==> src/rtl/decimal_converter_if.sv <==
// Converter request/result signals and the divider-facing handshake in one bundle.
// slave = converter view, master = the client/divider environment view.
interface decimal_converter_if #(
   parameter int N      = 8,
   parameter int DIGITS = 3
);
   logic                  i_start;
   logic [N-1:0]          i_value;
   logic                  o_busy;
   logic                  o_finished;
   logic [4*DIGITS-1:0]   o_digits;
   logic                  o_error;
   logic                  o_div_start;
   logic [N-1:0]          o_div_dividend;
   logic [N-1:0]          o_div_divisor;
   logic                  i_div_finished;
   logic [N-1:0]          i_div_quotient;
   logic [N-1:0]          i_div_remainder;
   logic                  i_div_undefined;

   modport slave (
      input  i_start, i_value, i_div_finished, i_div_quotient, i_div_remainder, i_div_undefined,
      output o_busy, o_finished, o_digits, o_error, o_div_start, o_div_dividend, o_div_divisor
   );

   modport master (
      output i_start, i_value, i_div_finished, i_div_quotient, i_div_remainder, i_div_undefined,
      input  o_busy, o_finished, o_digits, o_error, o_div_start, o_div_dividend, o_div_divisor
   );
endinterface

==> src/rtl/decimal_converter.sv <==
// Binary-to-BCD converter that repeatedly divides by ten through an external divider.
// Optional DECIMAL_CONVERTER_BLANK_EN: leading zero digits (except digit 0) become 4'hF.
//
// state   | meaning
// --------+------------------------------------------------------------
// S_IDLE  | waiting for i_start; latches i_value into the work register
// S_ISSUE | o_div_start high for this single cycle
// S_WAIT  | waiting for the divider; stores one digit per completion
// S_DONE  | o_finished pulse; o_digits already holds the result
module decimal_converter #(
   parameter int N      = 8,
   parameter int DIGITS = 3
) (
   input  logic                i_clock,
   input  logic                i_reset,
   decimal_converter_if.slave  bus
);
   localparam int IDX_W = (DIGITS > 1) ? $clog2(DIGITS) : 1;
   localparam logic [IDX_W-1:0] LAST_IDX = IDX_W'(DIGITS - 1);

   typedef enum logic [1:0] {S_IDLE, S_ISSUE, S_WAIT, S_DONE} state_t;

   state_t                state;
   logic [N-1:0]          work;
   logic [IDX_W-1:0]      idx;
   logic [4*DIGITS-1:0]   scratch;
   logic [4*DIGITS-1:0]   scratch_nxt;
   logic [4*DIGITS-1:0]   digits_nxt;
   logic                  busy;
   logic                  finished;
   logic [4*DIGITS-1:0]   digits;
   logic                  error;
   logic                  div_start;
   logic                  unused_rem_hi;

   assign unused_rem_hi = ^bus.i_div_remainder[N-1:4];

   always_comb begin
      scratch_nxt = scratch;
      scratch_nxt[4*idx +: 4] = bus.i_div_remainder[3:0];
   end

`ifdef DECIMAL_CONVERTER_BLANK_EN
   // Scan from the top: digits above the first nonzero one are blanked.
   always_comb begin
      logic seen;
      seen       = 1'b0;
      digits_nxt = scratch_nxt;
      for (int i = DIGITS - 1; i >= 1; i--) begin
         if (scratch_nxt[4*i +: 4] != 4'd0) seen = 1'b1;
         if (!seen) digits_nxt[4*i +: 4] = 4'hF;
      end
   end
`else
   assign digits_nxt = scratch_nxt;
`endif

   // o_digits is written on entry to S_DONE so it is valid alongside o_finished.
   always_ff @(posedge i_clock) begin
      if (i_reset) begin
         state     <= S_IDLE;
         work      <= '0;
         idx       <= '0;
         scratch   <= '0;
         busy      <= 1'b0;
         finished  <= 1'b0;
         digits    <= '0;
         error     <= 1'b0;
         div_start <= 1'b0;
      end else begin
         div_start <= 1'b0;
         finished  <= 1'b0;
         case (state)
            S_IDLE: begin
               if (bus.i_start) begin
                  work      <= bus.i_value;
                  idx       <= '0;
                  scratch   <= '0;
                  error     <= 1'b0;
                  busy      <= 1'b1;
                  div_start <= 1'b1;
                  state     <= S_ISSUE;
               end
            end
            S_ISSUE: state <= S_WAIT;
            S_WAIT: begin
               if (bus.i_div_finished) begin
                  if (bus.i_div_undefined) begin
                     error    <= 1'b1;
                     finished <= 1'b1;
                     state    <= S_DONE;
                  end else begin
                     scratch <= scratch_nxt;
                     work    <= bus.i_div_quotient;
                     if (bus.i_div_quotient == '0 || idx == LAST_IDX) begin
                        digits   <= digits_nxt;
                        finished <= 1'b1;
                        state    <= S_DONE;
                     end else begin
                        idx       <= idx + 1'b1;
                        div_start <= 1'b1;
                        state     <= S_ISSUE;
                     end
                  end
               end
            end
            S_DONE: begin
               busy  <= 1'b0;
               state <= S_IDLE;
            end
            default: state <= S_IDLE;
         endcase
      end
   end

   assign bus.o_busy         = busy;
   assign bus.o_finished     = finished;
   assign bus.o_digits       = digits;
   assign bus.o_error        = error;
   assign bus.o_div_start    = div_start;
   assign bus.o_div_dividend = work;
   assign bus.o_div_divisor  = N'(10);
endmodule

==> src/flat_wrapper.sv <==
// flat-port wrapper written by rule: the top's interface ports become plain ports
module decimal_converter_flat 
#(
   parameter int N      = 8,
   parameter int DIGITS = 3
)
  (i_clock, i_reset, bus_i_start, bus_i_value, bus_i_div_finished, bus_i_div_quotient, bus_i_div_remainder, bus_i_div_undefined, bus_o_busy, bus_o_finished, bus_o_digits, bus_o_error, bus_o_div_start, bus_o_div_dividend, bus_o_div_divisor);
  decimal_converter_if #(.N(N), .DIGITS(DIGITS)) bus_i ();
  input  logic i_clock;
  input  logic i_reset;
  input wire logic [$bits(bus_i.i_start)-1:0] bus_i_start;
  input wire logic [$bits(bus_i.i_value)-1:0] bus_i_value;
  input wire logic [$bits(bus_i.i_div_finished)-1:0] bus_i_div_finished;
  input wire logic [$bits(bus_i.i_div_quotient)-1:0] bus_i_div_quotient;
  input wire logic [$bits(bus_i.i_div_remainder)-1:0] bus_i_div_remainder;
  input wire logic [$bits(bus_i.i_div_undefined)-1:0] bus_i_div_undefined;
  output wire logic [$bits(bus_i.o_busy)-1:0] bus_o_busy;
  output wire logic [$bits(bus_i.o_finished)-1:0] bus_o_finished;
  output wire logic [$bits(bus_i.o_digits)-1:0] bus_o_digits;
  output wire logic [$bits(bus_i.o_error)-1:0] bus_o_error;
  output wire logic [$bits(bus_i.o_div_start)-1:0] bus_o_div_start;
  output wire logic [$bits(bus_i.o_div_dividend)-1:0] bus_o_div_dividend;
  output wire logic [$bits(bus_i.o_div_divisor)-1:0] bus_o_div_divisor;
  assign bus_i.i_start = bus_i_start;
  assign bus_i.i_value = bus_i_value;
  assign bus_i.i_div_finished = bus_i_div_finished;
  assign bus_i.i_div_quotient = bus_i_div_quotient;
  assign bus_i.i_div_remainder = bus_i_div_remainder;
  assign bus_i.i_div_undefined = bus_i_div_undefined;
  assign bus_o_busy = bus_i.o_busy;
  assign bus_o_finished = bus_i.o_finished;
  assign bus_o_digits = bus_i.o_digits;
  assign bus_o_error = bus_i.o_error;
  assign bus_o_div_start = bus_i.o_div_start;
  assign bus_o_div_dividend = bus_i.o_div_dividend;
  assign bus_o_div_divisor = bus_i.o_div_divisor;
  decimal_converter #(.N(N), .DIGITS(DIGITS)) u_core (.i_clock(i_clock), .i_reset(i_reset), .bus(bus_i));
endmodule
==> config.mk <==
export PLATFORM = asap7
export DESIGN_NAME = decimal_converter_flat
export DESIGN_NICKNAME = d
export VERILOG_FILES = /design/src/rtl/decimal_converter_if.sv /design/src/rtl/decimal_converter.sv /design/src/flat_wrapper.sv
export SDC_FILE = /design/constraint.sdc
export NUM_CORES = 1
export LEC_CHECK = 0
export BUFFER_PORTS_ARGS = -buffer_cell BUFx2_ASAP7_75t_R
export CORE_MARGIN = 2
export CORE_UTILIZATION = 30
export CORNER = BC
export CTS_CLUSTER_DIAMETER = 30
export DETAILED_ROUTE_END_ITERATION = 10
export PLACE_DENSITY = 0.48
export SLEW_MARGIN = 20
export SYNTH_ARGS = -nofsm -noshare
export SYNTH_HDL_FRONTEND = slang
export SYNTH_SLANG_ARGS = --single-unit
==> constraint.sdc <==
# times in ps, capacitances in fF
create_clock -name i_clock -period 200 [get_ports i_clock]
set_clock_uncertainty 10 [all_clocks]
set_input_delay 0 -clock i_clock [delete_from_list [all_inputs] [get_ports i_clock]]
set_output_delay 0 -clock i_clock [all_outputs]
set_load 1 [all_outputs]
Word-level counts from Yosys, hierarchy flattened
Cells that the tools add are included.
W data, S select, Z words.
{ "totals": {"regBits": 40, "out_inout_bits": 32, "word_cells": 69, "inputBits": 29} }
{ "op_classes": {"shift": 2, "muxes": 32, "bitwise": 3, "n_eq_ne": 9, "addsub": 2, "n_reduce_logical": 12} }
{ "ops": {"columns": ["cell", "n"], "rows": [
  ["$mux W12", 3],
  ["$neg A4 Y34", 1],
  ["$shift A4 B34 Y12 const A", 1],
  ["$shiftx A4 B34 Y12", 1],
  ["$mux W8", 3],
  ["$pmux W12 S2", 1],
  ["$mux W2", 8],
  ["$pmux W8 S2", 1],
  ["$bwmux W12", 1],
  ["$reduce_and A4 Y1", 3],
  ["$mux W1", 10],
  ["$ne A2 B2 Y1 const B", 5],
  ["$logic_not A8 Y1", 1],
  ["$pmux W2 S4", 1],
  ["$eq A2 B2 Y1 const B", 3],
  ["$pmux W1 S2", 3],
  ["$reduce_and A5 Y1", 1],
  ["$pmux W2 S2", 1],
  ["$reduce_and A2 Y1", 2],
  ["$reduce_bool A2 Y1", 2],
  ["$not A1 Y1", 3],
  ["$reduce_or A3 Y1", 1],
  ["$add A2 B1 Y2 const B", 1],
  ["$eq A2 B1 Y1 const B", 1],
  ["other kinds (2)", 2]
]} }

Longest topological paths before layout
Gate-level depths: netlist of the first run.
{ "logic_depth": {"depth_word": 6, "depth_mapped": 6, "ltp_nobuf": 4} }

Least setup slack after synthesis of the first run
No wires, ideal clock.
{ "synth_path": {"path_kind": "reg2reg", "start": "reg u_core.state[0]", "end": "reg u_core.idx[1]", "required_time_ps": 174.9, "n_path_buf": 2, "setup_time_ps": 15.1, "stages_incl_launch_ff": 6, "arrival_ps": 154.1, "period_less_slack_ps": 179.1, "path_slack_ps": 20.9, "cell_sequence": "DFFHQNx1 BUFx3 AND4x2 BUFx6f AND5x1 OA21x2"} }
{ "synth_via": {"elab_chain_len": 3, "word_cells_on_any_way": 9, "cone_classes": "eq/ne: 5; mux: 1; reduce/logical: 3"} }
{ "synth_lines": {"columns": ["element", "line", "rtl"], "rows": [
  ["from (decl)", "decimal_converter.sv:23", "state_t state;"],
  ["from (signal assigned)", "decimal_converter.sv:61", "state <= S_IDLE;"],
  ["from (signal assigned)", "decimal_converter.sv:82", "state <= S_ISSUE;"],
  ["from (signal assigned)", "decimal_converter.sv:85", "S_ISSUE: state <= S_WAIT;"],
  ["$eq A2 B2 Y1 / $logic_not A2 Y1 (equally long branches)", "decimal_converter.sv:73", "case (state)"],
  ["$ne A2 B2 Y1 (no line) / $reduce_bool A2 Y1 (equally long branches)", null, null],
  ["$reduce_and A5 Y1 (no line)", null, null],
  ["to (signal assigned)", "decimal_converter.sv:100", "idx <= idx + 1'b1;"],
  ["to (decl)", "decimal_converter.sv:25", "logic [IDX_W-1:0] idx;"]
]} }
Several ways; a longest one is shown, not always the timed one.
A chain may end at the register's enable or synchronous reset.

Worst setup path in the final report of the first run
{ "layout_path": {"start": "reg u_core.idx[1]", "end": "reg u_core.scratch[1]"} }
{ "layout_via": {"elab_chain_len": 6, "word_cells_on_any_way": 7, "cone_classes": "add/sub: 1; shift: 2; mux: 4"} }
{ "layout_lines": {"columns": ["element", "line", "rtl"], "rows": [
  ["$neg A4 Y34 (*)", "decimal_converter.sv:40", "scratch_nxt[4*idx +: 4] = bus.i_div_remainder[3:0];"],
  ["$shiftx A4 B34 Y12 / $shift A4 B34 Y12 (equally long branches)", "decimal_converter.sv:40", null],
  ["$bwmux W12 (*)", "decimal_converter.sv:40", null],
  ["$mux W12 (*)", "decimal_converter.sv:88", "if (bus.i_div_undefined) begin"],
  ["$mux W12 (*)", "decimal_converter.sv:87", "if (bus.i_div_finished) begin"],
  ["$pmux W12 S2 (*)", "decimal_converter.sv:73", null],
  ["to (signal assigned)", "decimal_converter.sv:93", "scratch <= scratch_nxt;"],
  ["to (decl)", "decimal_converter.sv:26", "logic [4*DIGITS-1:0] scratch;"]
]} }
Every way passes the cells marked *; elsewhere a longest branch is shown, timed or not. The select of a mux whose other input is x is not followed.

==> results of run 1 <==
## cell usage after synthesis (2+ instances only)
master / n
AND2x2_ASAP7_75t_R: 7
AND3x1_ASAP7_75t_R: 34
AND4x2_ASAP7_75t_R: 3
AND5x1_ASAP7_75t_R: 2
AO21x1_ASAP7_75t_R: 19
AO31x2_ASAP7_75t_R: 6
AOI211x1_ASAP7_75t_R: 8
AOI21x1_ASAP7_75t_R: 5
BUFx2_ASAP7_75t_R: 20
BUFx3_ASAP7_75t_R: 4
BUFx4f_ASAP7_75t_R: 2
BUFx6f_ASAP7_75t_R: 3
DFFHQNx1_ASAP7_75t_R: 40
INVx1_ASAP7_75t_R: 42
NAND2x1_ASAP7_75t_R: 8
NOR2x1_ASAP7_75t_R: 4
OA211x2_ASAP7_75t_R: 15
OA21x2_ASAP7_75t_R: 19
OA31x2_ASAP7_75t_R: 9
OR3x1_ASAP7_75t_R: 10
OR4x1_ASAP7_75t_R: 7
## area by class of cell
class / count / share of cell area
clock buffers: 5 / 0.0117
flip-flops and latches: 40 / 0.267
repair buffers: 112 / 0.192
tie cells: 8 / 0.00801
clock inverters: 2 / 0.00334
multi-input cells: 163 / 0.421
well taps: 78 / 0.0520
inverters: 44 / 0.0450
## critical path: stages (launching register included)
cell                  delay [ps]
DFFHQNx1_ASAP7_75t_R          60
AND2x2_ASAP7_75t_R            32
AND5x1_ASAP7_75t_R            43
NAND2x1_ASAP7_75t_R            9
BUFx2_ASAP7_75t_R             15
AOI21x1_ASAP7_75t_R            8
## power by group
group | internal, mW | switching (mW) | total, mW | leakage (nW)
Combinational | 0.0754 | 0.0730 | 0.148 | 20.5
Clock | 0.0655 | 0.105 | 0.171 | 0.478
Sequential | 0.315 | 0.00512 | 0.320 | 6.55
Total | 0.456 | 0.183 | 0.639 | 27.5
## layer usage
layer,track usage,share of wire
M7,0,0
M6,0,0
M5,0.0184,0.058
M4,0.0171,0.062
M3,0.0926,0.47
M2,0.106,0.41
## sequential cells by signal (all words and copies together), names as in the netlist
| register | flops |
|---|---|
| u_core.bus.o_digits | 12 |
| u_core.idx | 2 |
| u_core.bus.o_error | 1 |
| u_core.scratch | 12 |
| u_core.bus.o_busy | 1 |
| u_core.bus.o_finished | 1 |
| u_core.bus.o_div_start | 1 |
| u_core.bus.o_div_dividend | 8 |
| u_core.state | 2 |
## worst paths after layout
check                         startpoint                     end  cells past startpoint  slack, ps
setup / recovery           u_core.idx[1]       u_core.scratch[1]                      5          9
hold / removal     bus_i_div_quotient[6]           u_core.idx[1]                      5        0.9
setup reg to reg           u_core.idx[1]       u_core.scratch[1]                      5          9
hold reg to reg   u_core.bus.o_digits[8]  u_core.bus.o_digits[8]                      2         37
## what timing repair did
item	4_1_cts	5_1_grt
hold endpoints to repair	34	0
hold buffers	48	0
endpoints found under the setup margin	0	0
## through the flow
| stage | setup WS (ps) | cell area, um^2 |
|---|---|---|
| floorplan | 20.9 | 34.9 |
| global placement | 17.1 | 39.6 |
| detailed placement | 17.9 | 39.6 |
| CTS | 8.79 | 43.7 |
| global route | 3.09 | 43.7 |
| finish | 8.81 | 43.7 |
## cell families after synthesis
family	after synthesis	share of synthesized area
buffers and inverters	73	0.129
AND/OR/NAND/NOR	77	0.204
AO/OA/AOI/OAI	86	0.328
other	2	0.00253
flip-flops	40	0.337
==> results summary, run 1 <==
The remaining number of nets flagged by the antenna check after routing is 0. The placeable core region is 112 um^2. The post-synth design cell area is 34.6 um^2. Entering global routing, the biggest net connects 19 pins.

The TritonCTS clock tree is done. The area of the multi-input gates is 18.4 um^2. The global-route wire length before repair is 1.34 mm.

The post-cts repair resize count came out at 0. For this run, design rule violations remaining after detail routing come to 0. Counting distinct cell types in the post-synthesis netlist gives 32. The clock latency reported for the late side of the worst-skew pair came out at 42 ps.

The analysis attributes to cell leakage a power of 27.5 nW. The total negative slack is 0 ps. In the post-synthesis netlist, the biggest area contributors are DFFHQNx1_ASAP7_75t_R, AND3x1_ASAP7_75t_R, OA31x2_ASAP7_75t_R. The setup violation total in the final timing report came out at 0. In the global route stage, overall resource usage came out at 0.0480. The peak supply drop is 4.54 mV. The largest total area in the synthesized netlist belongs to DFFHQNx1_ASAP7_75t_R.

After detailed routing, the number of vias per cell comes to 6.22. The routed length per placed instance is 1.90 um. The detailed-routed wire length on M4 is 53 um. The share of the Yosys chip area taken by registers is 0.337. After the last flow step, the layout net total stands at 403.

The detailed-routing wirelength on M2 came out at 352 um. The number of synthesized register bits is 40. The clock-pin slew reported for the worst setup and hold paths after clock tree synthesis came out at 18 ps. The number of cells in the design after placement is 397. The total clock sinks is 40. The flow ran to the end, and the final reports show no timing, DRC or antenna violations.

The total power divided by cell area is 14600 nW/um^2. The top cell type's share of synthesized area is 0.337. The number of violations of the max-capacitance limit is 0. The utilization after layout came out at 0.390. The non-filler instance count after layout is 452. The most common cell after layout, fill and taps aside is BUFx2_ASAP7_75t_R.

The fraction of final layout cells with drive strength greater than 1 is 0.487. The share of synthesized flip-flops with an asynchronous set or reset is 0. The sum of M3 wire segment lengths after detailed routing came out at 401 um. The smallest hold slack is 0.908 ps. The buffers inserted during post-CTS setup optimization is 0.

The sum of overflow across all layers after global routing came out at 0. The count of input and output buffers is 48. The mean area per synthesized cell is 0.124 um^2. From bottom edge to top edge, the die measures 14.7 um.

Setup repair after global routing left no endpoint under its margin. The half-perimeter wire length of the detailed placement result is 625 um. The count of inserted antenna diode cells came out at 0. The required time of the worst setup path is 221 ps. At the pin with the least slew margin, the transition time is 89.1 ps. STA puts the critical path data arrival time at 213 ps. The CTS root buffer is BUFx4_ASAP7_75t_R. The floorplan has 39 rows. The leading register cell type out of synthesis is DFFHQNx1_ASAP7_75t_R. The overall power after layout came out at 0.639 mW. The maximum level of the CTS H-tree came out at 2.

The width of the die came out at 14.7 um. The via count of the first global-routing pass came out at 2686. The highest fanout seen on the critical path came out at 8.

The instance count of the mapped netlist came out at 278. The post-synthesis to final-layout area growth is 26.3%. The highest attainable clock frequency is 5230 MHz. The initial utilization of the core area, before any placement, comes to 0.309.

The library cells used most frequently in the layout, excluding fill and tap cells, are BUFx2_ASAP7_75t_R, INVx1_ASAP7_75t_R, DFFHQNx1_ASAP7_75t_R. STA classifies the critical path endpoint as a flop. The DRC marker count from the first detailed-route iteration is 42. The storage element area came out at 11.7 um^2.

The clock period minus worst slack came out at 191 ps. The count of endpoints failing hold in the final timing report came to 0. The die covers 217 um^2. The number of filler instances in the final layout is 610. In this run the worst hold path is classified as input port to flop. The number of I/O pins came out at 61. Counting the buffers created by CTS gives 5. The worst setup path is of the flop to flop kind. The overall routed net length came out at 857 um. The warning count from the yosys run came out at 1.

The routability congestion estimate from global placement is 0.541. The total vias in the final route came out at 2812. Headroom to the max-slew limit came out at 0.722.

The total iterations of the first detailed-routing run came out at 2. STA classifies the critical path startpoint as a flop. The final number of max-transition violations came out at 0. The maximum clock path buffer count came out at 2.

The final clock period utilization by the worst path is 0.956.
No activity file was read; power rests on OpenSTA's default activity.
==> run 2: changes to the inputs <==
Settings changed: ABC_AREA set to 1.
==> run 2 against run 1 <==
Net effect: maximum frequency shrank 0.50%; largest power group unchanged; sequential power grew 11%; register-to-register slack is essentially flat; synthesized cell count shrank 4.7%; combinational power grew 70%; clock power grew 6%; cell count shrank 0.44%; critical path depth grew 2; via count shrank 11%; total power grew 23%.
==> results summary, run 2 <==
The run finished with clean final reports. The die is 14.4 um tall. Of the total power, the clock network draws 0.230. Leaving out fill and tap cells, the most frequent cell in the layout is BUFx2_ASAP7_75t_R. The peak supply drop is 4.77 mV. The count of inserted antenna diode cells came out at 0. The number of cells in the design after placement came out at 383. Yosys attributes the largest share of cell area to DFFHQNx1_ASAP7_75t_R, AOI21x1_ASAP7_75t_R, AO21x1_ASAP7_75t_R.

The mean area per synthesized cell came out at 0.122 um^2. The switching power total is 0.261 mW. The DRC marker count from the first detailed-route iteration came out at 50. The proportion of power drawn by flip-flops and latches is 0.452. The number of distinct library cell variants in the gate-level netlist after synthesis came out at 24. The top cell types in the final layout, fill and taps aside, are BUFx2_ASAP7_75t_R, AOI21x1_ASAP7_75t_R, DFFHQNx1_ASAP7_75t_R. The leading register cell type out of synthesis is DFFHQNx1_ASAP7_75t_R. The share of synthesized flip-flops with an asynchronous set or reset is 0. The area enclosed by the die boundary came out at 207 um^2. The worst setup path is of the flop to flop kind. The number of nets in the finished design came out at 404.

Adding up every negative setup slack in the final design gives 0 ps. The fraction of final layout cells with drive strength greater than 1 is 0.380. The top cell type's share of synthesized area is 0.360. The number of synthesized register bits is 40. The sum of overflow across all layers after global routing is 0. For this design the ratio of total power to cell area is 18400 nW/um^2.

The count of input and output buffers is 48. The data arrival time of the critical path is 215 ps. The highest attainable clock frequency is 5200 MHz. The analysis attributes to cell leakage a power of 23.2 nW. The most critical setup path has its startpoint at u_core.state[1]. The critical path buffer and inverter count came out at 3.

The final clock period utilization by the worst path is 0.961. At the pin with the least slew margin, the transition time is 46.8 ps. The post-synthesis share of cell area spent on full adders, half adders and majority gates is 0. The post-synth design cell area came out at 32.4 um^2. The highest-delay cell along the critical path is DFFHQNx1_ASAP7_75t_R. Setup repair after global routing left no endpoint under its margin. The warning count from the yosys run is 1. The internal power of the cells came out at 0.525 mW. The region available for standard cell placement spans 103 um^2. STA classifies the critical path endpoint as a flop. The number of filler instances in the final layout is 616. The starting density of the core came out at 0.314.

The worst register-to-register path begins at u_core.state[1]. The clock-pin slew reported for the worst setup and hold paths after clock tree synthesis came out at 29 ps. The final number of max-transition violations came to 0. Of the total power, the share spent switching nets is 0.332.

The floorplan has 37 rows. The max-slew headroom at the worst pin is 0.854. 61 I/O pins were placed.

In this run the remaining antenna-violating nets after routing total 0. The via count of the first global-routing pass is 2428. Of the total power, combinational logic draws 0.319. The HPWL after detailed placement is 535 um. The fraction of the mapped netlist area in compound gates is 0.366.

The clock latency reported for the late side of the worst-skew pair is 40 ps. The dominant cell type by area after synthesis is DFFHQNx1_ASAP7_75t_R. The number of violations of the max-capacitance limit is 0. Buffers inserted during clock tree synthesis total 5. The path type of the worst min-delay path is input port to flop.

Entering global routing, the biggest net connects 22 pins. The pre-antenna-repair detailed-routing pass consisted of 4 iterations. The clock tree synthesis step divided the H-tree into 2 levels. The clock period minus worst slack is 192 ps.

By instance count, the leading cell after synthesis is AOI21x1_ASAP7_75t_R. After synthesis, the largest family of logic cells by area is compound AO/OA/AOI/OAI gates. Across all layers, the routed design uses 2500 vias.

The post-synthesis to final-layout area growth is 31.7%. In the global route stage, overall resource usage came out at 0.0415. The xor and xnor area share after synthesis is 0. The congestion estimate from routability-driven global placement came to 0.521. The launch instance of the worst min-delay path is i_reset.

The setup violation total in the final timing report came out at 0. Of the synthesized area, sequential elements account for 0.360. The non-filler instance count after layout is 450. The largest stage delay on the critical path came out at 45 ps. Along the worst path, the maximum fanout reaches 9. The required time of the worst setup path came out at 223 ps. The detailed-route DRC error count is 0. The mean number of vias per cell is 5.56. The total clock sinks is 40. The width of the die came out at 14.4 um. The count of endpoints failing hold in the final timing report is 0. The global-route wire length before repair is 1.16 mm. The simple-gate portion of the synthesized area is 0.153. The routed length per placed instance came out at 1.58 um. The maximum clock path buffer count is 2. Traced cell by cell, the critical path runs through BUFx3, AND3x1, OAI21x1, BUFx4f, AO21x1, AOI21x1, BUFx2. The buffers inserted during post-CTS setup optimization is 0.

The overall routed net length came out at 710 um. TritonCTS built the clock tree. The instance count of the mapped netlist is 265.

The commonest cells after synthesis are AOI21x1_ASAP7_75t_R, DFFHQNx1_ASAP7_75t_R, AO21x1_ASAP7_75t_R. Grouping stages by cell kind, the critical path spends the most delay in buffers and inverters. In this run the clock root is driven by a BUFx2_ASAP7_75t_R.

STA classifies the critical path startpoint as a flop.
run 2: changes by cell type after synthesis, moves of 6 or more:
cell / change
AOI21x1_ASAP7_75t_R: +39
AND3x1_ASAP7_75t_R: -24
AO21x1_ASAP7_75t_R: +19
OA21x2_ASAP7_75t_R: -19
OR3x1_ASAP7_75t_R: -10
AO31x2_ASAP7_75t_R: -6
OAI21x1_ASAP7_75t_R: +12
OA211x2_ASAP7_75t_R: -14
OR4x1_ASAP7_75t_R: -7
NOR2x1_ASAP7_75t_R: +12
INVx1_ASAP7_75t_R: -7
NAND2x1_ASAP7_75t_R: +11
OA31x2_ASAP7_75t_R: -9
run 2: metrics by stage:
| step | power, mW | setup WS, ps | utilization | hold WS (ps) | cell area [um^2] |
|---|---|---|---|---|---|
| final | 0.786 | 7.84 | 0.414 | 0.0867 | 42.7 |
| after CTS | 0.792 | 5.65 | 0.414 | 0.884 | 42.6 |
| after global routing | 0.816 | 1.47 | 0.414 | 1.42 | 42.7 |
| after floorplan | 0.542 | 15.4 | - | -5.97 | 32.6 |
| after detailed placement | 0.585 | 16.4 | 0.365 | 7.04 | 37.6 |
| after global placement | 0.585 | 16.3 | 0.365 | 6.92 | 37.6 |
run 2: cell type report:
type | instances | area, um^2 | share of cell area
clock buffer | 7 | 0.671 | 0.0157
tap | 74 | 2.16 | 0.0506
inverter | 39 | 1.78 | 0.0417
clock inverter | 1 | 0.0729 | 0.00171
multi-input combinational | 160 | 16.8 | 0.394
timing repair buffer | 121 | 9.17 | 0.215
tie | 8 | 0.350 | 0.00820
sequential | 40 | 11.7 | 0.273
run 2: final timing paths:
kind	slack [ps]	endpoint	cells after the start
setup / recovery	8	u_core.bus.o_div_dividend[6]	7
hold / removal	0.09	u_core.idx[0]	4
hold reg to reg	27	u_core.bus.o_busy	1
setup reg to reg	8	u_core.bus.o_div_dividend[6]	7
run 2: worst reg2reg max path, stage delays in order, from the launching register on:
cell,delay (ps)
DFFHQNx1_ASAP7_75t_R,45
BUFx3_ASAP7_75t_R,18
AND3x1_ASAP7_75t_R,25
OAI21x1_ASAP7_75t_R,18
BUFx4f_ASAP7_75t_R,24
AO21x1_ASAP7_75t_R,22
AOI21x1_ASAP7_75t_R,9
BUFx2_ASAP7_75t_R,14
run 2: kinds of logic after synthesis:
logic type,Yosys count
simple gates,54
other cells,2
flops,40
compound gates,106
buf+inv,63
run 2: layer usage:
metal  GRT usage  routed length (um)  vias to the layer above
M1             -                   -                     1069
M2        0.0910                 303                     1292
M3        0.0789                 325                      101
M4        0.0169                  44                       38
M5        0.0161                  36                        0
M6             0                   0                        0
M7             0                   0                        -
run 2: power by group through the flow:
stage	registers [mW]	clock network (mW)	logic [mW]
3_5_place_dp	0.367	0	0.218
2_1_floorplan	0.365	0	0.178
3_3_place_gp	0.367	0	0.218
4_1_cts	0.355	0.185	0.252
6_report	0.355	0.181	0.251
5_1_grt	0.357	0.194	0.264
run 2: repair_timing:
item / 4_1_cts / 5_1_grt
hold buffers: 59 / 0
endpoints found under the hold margin: 40 / 0
endpoints found under the setup margin: 0 / 1
gates resized for setup: 0 / 1
==> run 3: changes to the inputs <==
--- a/config.mk
+++ b/config.mk
@@ -8,3 +8,2 @@
 export ABC_AREA = 1
-export BUFFER_PORTS_ARGS = -buffer_cell BUFx2_ASAP7_75t_R
 export CORE_MARGIN = 2
@@ -14,3 +13,4 @@
 export DETAILED_ROUTE_END_ITERATION = 10
-export PLACE_DENSITY = 0.48
+export DONT_BUFFER_PORTS = 1
+export PLACE_DENSITY = 0.43
 export SLEW_MARGIN = 20
--- a/constraint.sdc
+++ b/constraint.sdc
@@ -5,2 +5,2 @@
 set_output_delay 0 -clock i_clock [all_outputs]
-set_load 1 [all_outputs]
+set_load 5 [all_outputs]
==> run 3 against run 2 <==
Net effect: critical path depth up 2; hold slack better by 2.6 ps; sequential share of layout area about the same; critical endpoint is now u_core.bus.o_div_dividend[0]; largest power group unchanged.
==> results summary, run 3 (synthesized netlist as in run 2, its figures left out) <==
The run finished with clean final reports. The detailed-route DRC error count came out at 0. In this run the critical register-to-register path is captured at u_core.bus.o_div_dividend[0].

Of the total power, the clock network draws 0.284. Walking the worst path, the cells encountered are INVx2, BUFx4f, AND3x1, BUFx2, AOI21x1, BUFx2, BUFx2, AOI21x1, BUFx2. The final layout contains 400 nets. The max-slew headroom at the worst pin is 0.507.

The data arrival time of the critical path came out at 216 ps. For this design the total switching power over the nets is 0.292 mW. The overall routed net length came out at 760 um.

The longest clock path from root to sink contains 2 buffers. The total clock buffers created by CTS is 5. TritonCTS built the clock tree. The mean number of vias per cell is 5.82. The clock latency reported for the late side of the worst-skew pair came out at 40 ps. Setup total negative slack on the finished layout was measured at 0 ps.

The total iterations of the first detailed-routing run is 2. The final number of max-transition violations was 0. The area growth from synthesis to layout is 31.7%. The timing startpoint of the critical path is u_core.state[1]. The die outline height came out at 14.4 um. On the critical path, the stage with the largest delay is an instance of DFFHQNx2_ASAP7_75t_R. At the end of routability-driven placement, the weighted congestion stood at 0.540. The cell type group with the largest total delay on the critical path is buffers and inverters. In this run the clock root is driven by a BUFx2_ASAP7_75t_R.

The number of cells on the worst reg-to-reg path is 9. The logic gate share of total power came out at 0.311. The total overflow left after global routing is 0. The remaining number of nets flagged by the antenna check after routing came out at 0. The switching power as a share of total power is 0.332. In the finished design, the share of the clock period the worst path needs comes to 0.966. The tool flagged a number of max-cap violations equal to 0. The layout has 576 filler cells. The min-delay analysis places its worst path in the category input port to flop. The peak supply drop is 4.77 mV.

The placeable core region came out at 103 um^2. The via count of the first global-routing pass is 2524. Setup repair after global routing left no endpoint under its margin. In the global route stage, overall resource usage came out at 0.0451. The clock-pin slew reported for the worst setup and hold paths after clock tree synthesis came out at 30 ps. The maximum level of the CTS H-tree came out at 2. The internal power of the cells is 0.587 mW. The classification of the worst setup path is flop to flop.

The half-perimeter wire length of the detailed placement result came out at 521 um. STA classifies the critical path endpoint as a flop. The largest stage delay on the critical path is 52 ps. The instance count along the most critical hold path is 6.

The worst setup path is launched from a flop. The count of inserted antenna diode cells is 0. The highest fanout seen on the critical path came out at 10.

In the final layout, the share of cells above drive strength 1 is 0.376. The count of endpoints failing hold in the final timing report is 0. Dividing total power by cell area gives a power density of 20600 nW/um^2. The number of core rows came out at 37.

The most critical setup path has its endpoint at u_core.bus.o_div_dividend[0]. The first routing iteration left 33 violations. The total clock sinks is 40. The share of total power dissipated in sequential elements is 0.405. The global-route wire length before repair came out at 1.25 mm. The highest attainable clock frequency came out at 5180 MHz.

The transition at the pin with the smallest max-transition slack is 158 ps. Counting buffers and inverters, the worst setup path is 9 cells deep. By instance count, the cell type seen most on the critical path is BUFx2_ASAP7_75t_R. The static leakage power is 23.6 nW. The worst path needs 193 ps of the cycle, external delays included.

The pin count of the biggest net entering global routing is 37. The reg-to-reg startpoint is u_core.state[1]. In the layout the commonest cells are BUFx2_ASAP7_75t_R, AOI21x1_ASAP7_75t_R, DFFHQNx1_ASAP7_75t_R. The setup slack after layout came out at 6.89 ps. The setup violation total in the final timing report came out at 0. The width of the die came out at 14.4 um. The most common cell after layout, fill and taps aside is BUFx2_ASAP7_75t_R. The register-to-register setup slack came out at 7 ps. The count of input and output buffers came out at 0. The required time of the worst setup path is 223 ps.

The total vias in the final route came out at 2597. At the placement stage, the worst setup path has a slack of 12.7 ps. The die covers 207 um^2. Dividing the detail-routed wire length by the instance count gives 1.70 um. Together, buffers and inverters on the worst path number 6. For this configuration, the core starts out at a cell density of 0.314. The number of I/O pins came out at 61.

The smallest hold slack is 2.65 ps.
[run 3: cell types whose count changed in the layout (fill, tap and decap cells not counted), sizes merged]
cell,previous run,this run
BUF,128,124
[run 3: layer usage]
metal | track usage | wire (um)
M2 | 0.102 | 322
M3 | 0.0850 | 353
M4 | 0.0188 | 52
M5 | 0.0142 | 31
M6 | 0 | 0
M7 | 0 | 0
[run 3: layout make-up]
| cell class | instances | area [um^2] | share of cell area |
|---|---|---|---|
| clock buffers | 7 | 1.04 | 0.0243 |
| clock inverters | 1 | 0.0729 | 0.00171 |
| repair buffers | 117 | 8.79 | 0.206 |
| well taps | 74 | 2.16 | 0.0506 |
| multi-input cells | 160 | 16.8 | 0.394 |
| tie cells | 8 | 0.350 | 0.00820 |
| flip-flops and latches | 40 | 11.7 | 0.274 |
| inverters | 39 | 1.78 | 0.0417 |
[run 3: power groups by stage]
stage / clock network (mW) / registers (mW) / logic (mW)
3_3_place_gp: 0 / 0.368 / 0.203
4_1_cts: 0.253 / 0.356 / 0.269
5_1_grt: 0.261 / 0.358 / 0.287
6_report: 0.250 / 0.356 / 0.273
3_5_place_dp: 0 / 0.368 / 0.202
2_1_floorplan: 0 / 0.365 / 0.199
[run 3: timing repair]
action,in CTS,in global routing
setup buffers,0,2
hold buffers,102,3
endpoints found under the setup margin,0,9
hold endpoints to repair,40,2
gates resized for setup,0,2
[run 3: worst min-delay path by stage]
| stage | end | from | slack, ps |
|---|---|---|---|
| 2_1_floorplan | u_core.bus.o_div_dividend[4] | bus_i_value[4] | -6 |
| 3_3_place_gp | u_core.idx[0] | i_reset | -8 |
| 3_5_place_dp | u_core.scratch[5] | i_reset | -9 |
| 4_1_cts | u_core.bus.o_div_dividend[6] | bus_i_value[6] | -17 |
| 5_1_grt | u_core.bus.o_div_dividend[6] | bus_i_div_quotient[6] | 3 |
| 6_report | u_core.bus.o_error | bus_i_div_undefined | 3 |
[run 3: tightest hold or removal path: cells and delay by family]
kind	cells	cell delay [ps]
AOI/OAI and AO/OA	2	22
buffers and inverters	4	45
[run 3: through the flow]
step | cell area [um^2] | util | instances | total power, mW
2_1_floorplan | 32.6 | - | 271 | 0.564
3_3_place_gp | 33.7 | 0.327 | 331 | 0.570
3_5_place_dp | 33.7 | 0.327 | 331 | 0.570
4_1_cts | 42.2 | 0.410 | 441 | 0.878
5_1_grt | 42.7 | 0.414 | 446 | 0.907
6_report | 42.7 | 0.414 | 446 | 0.879
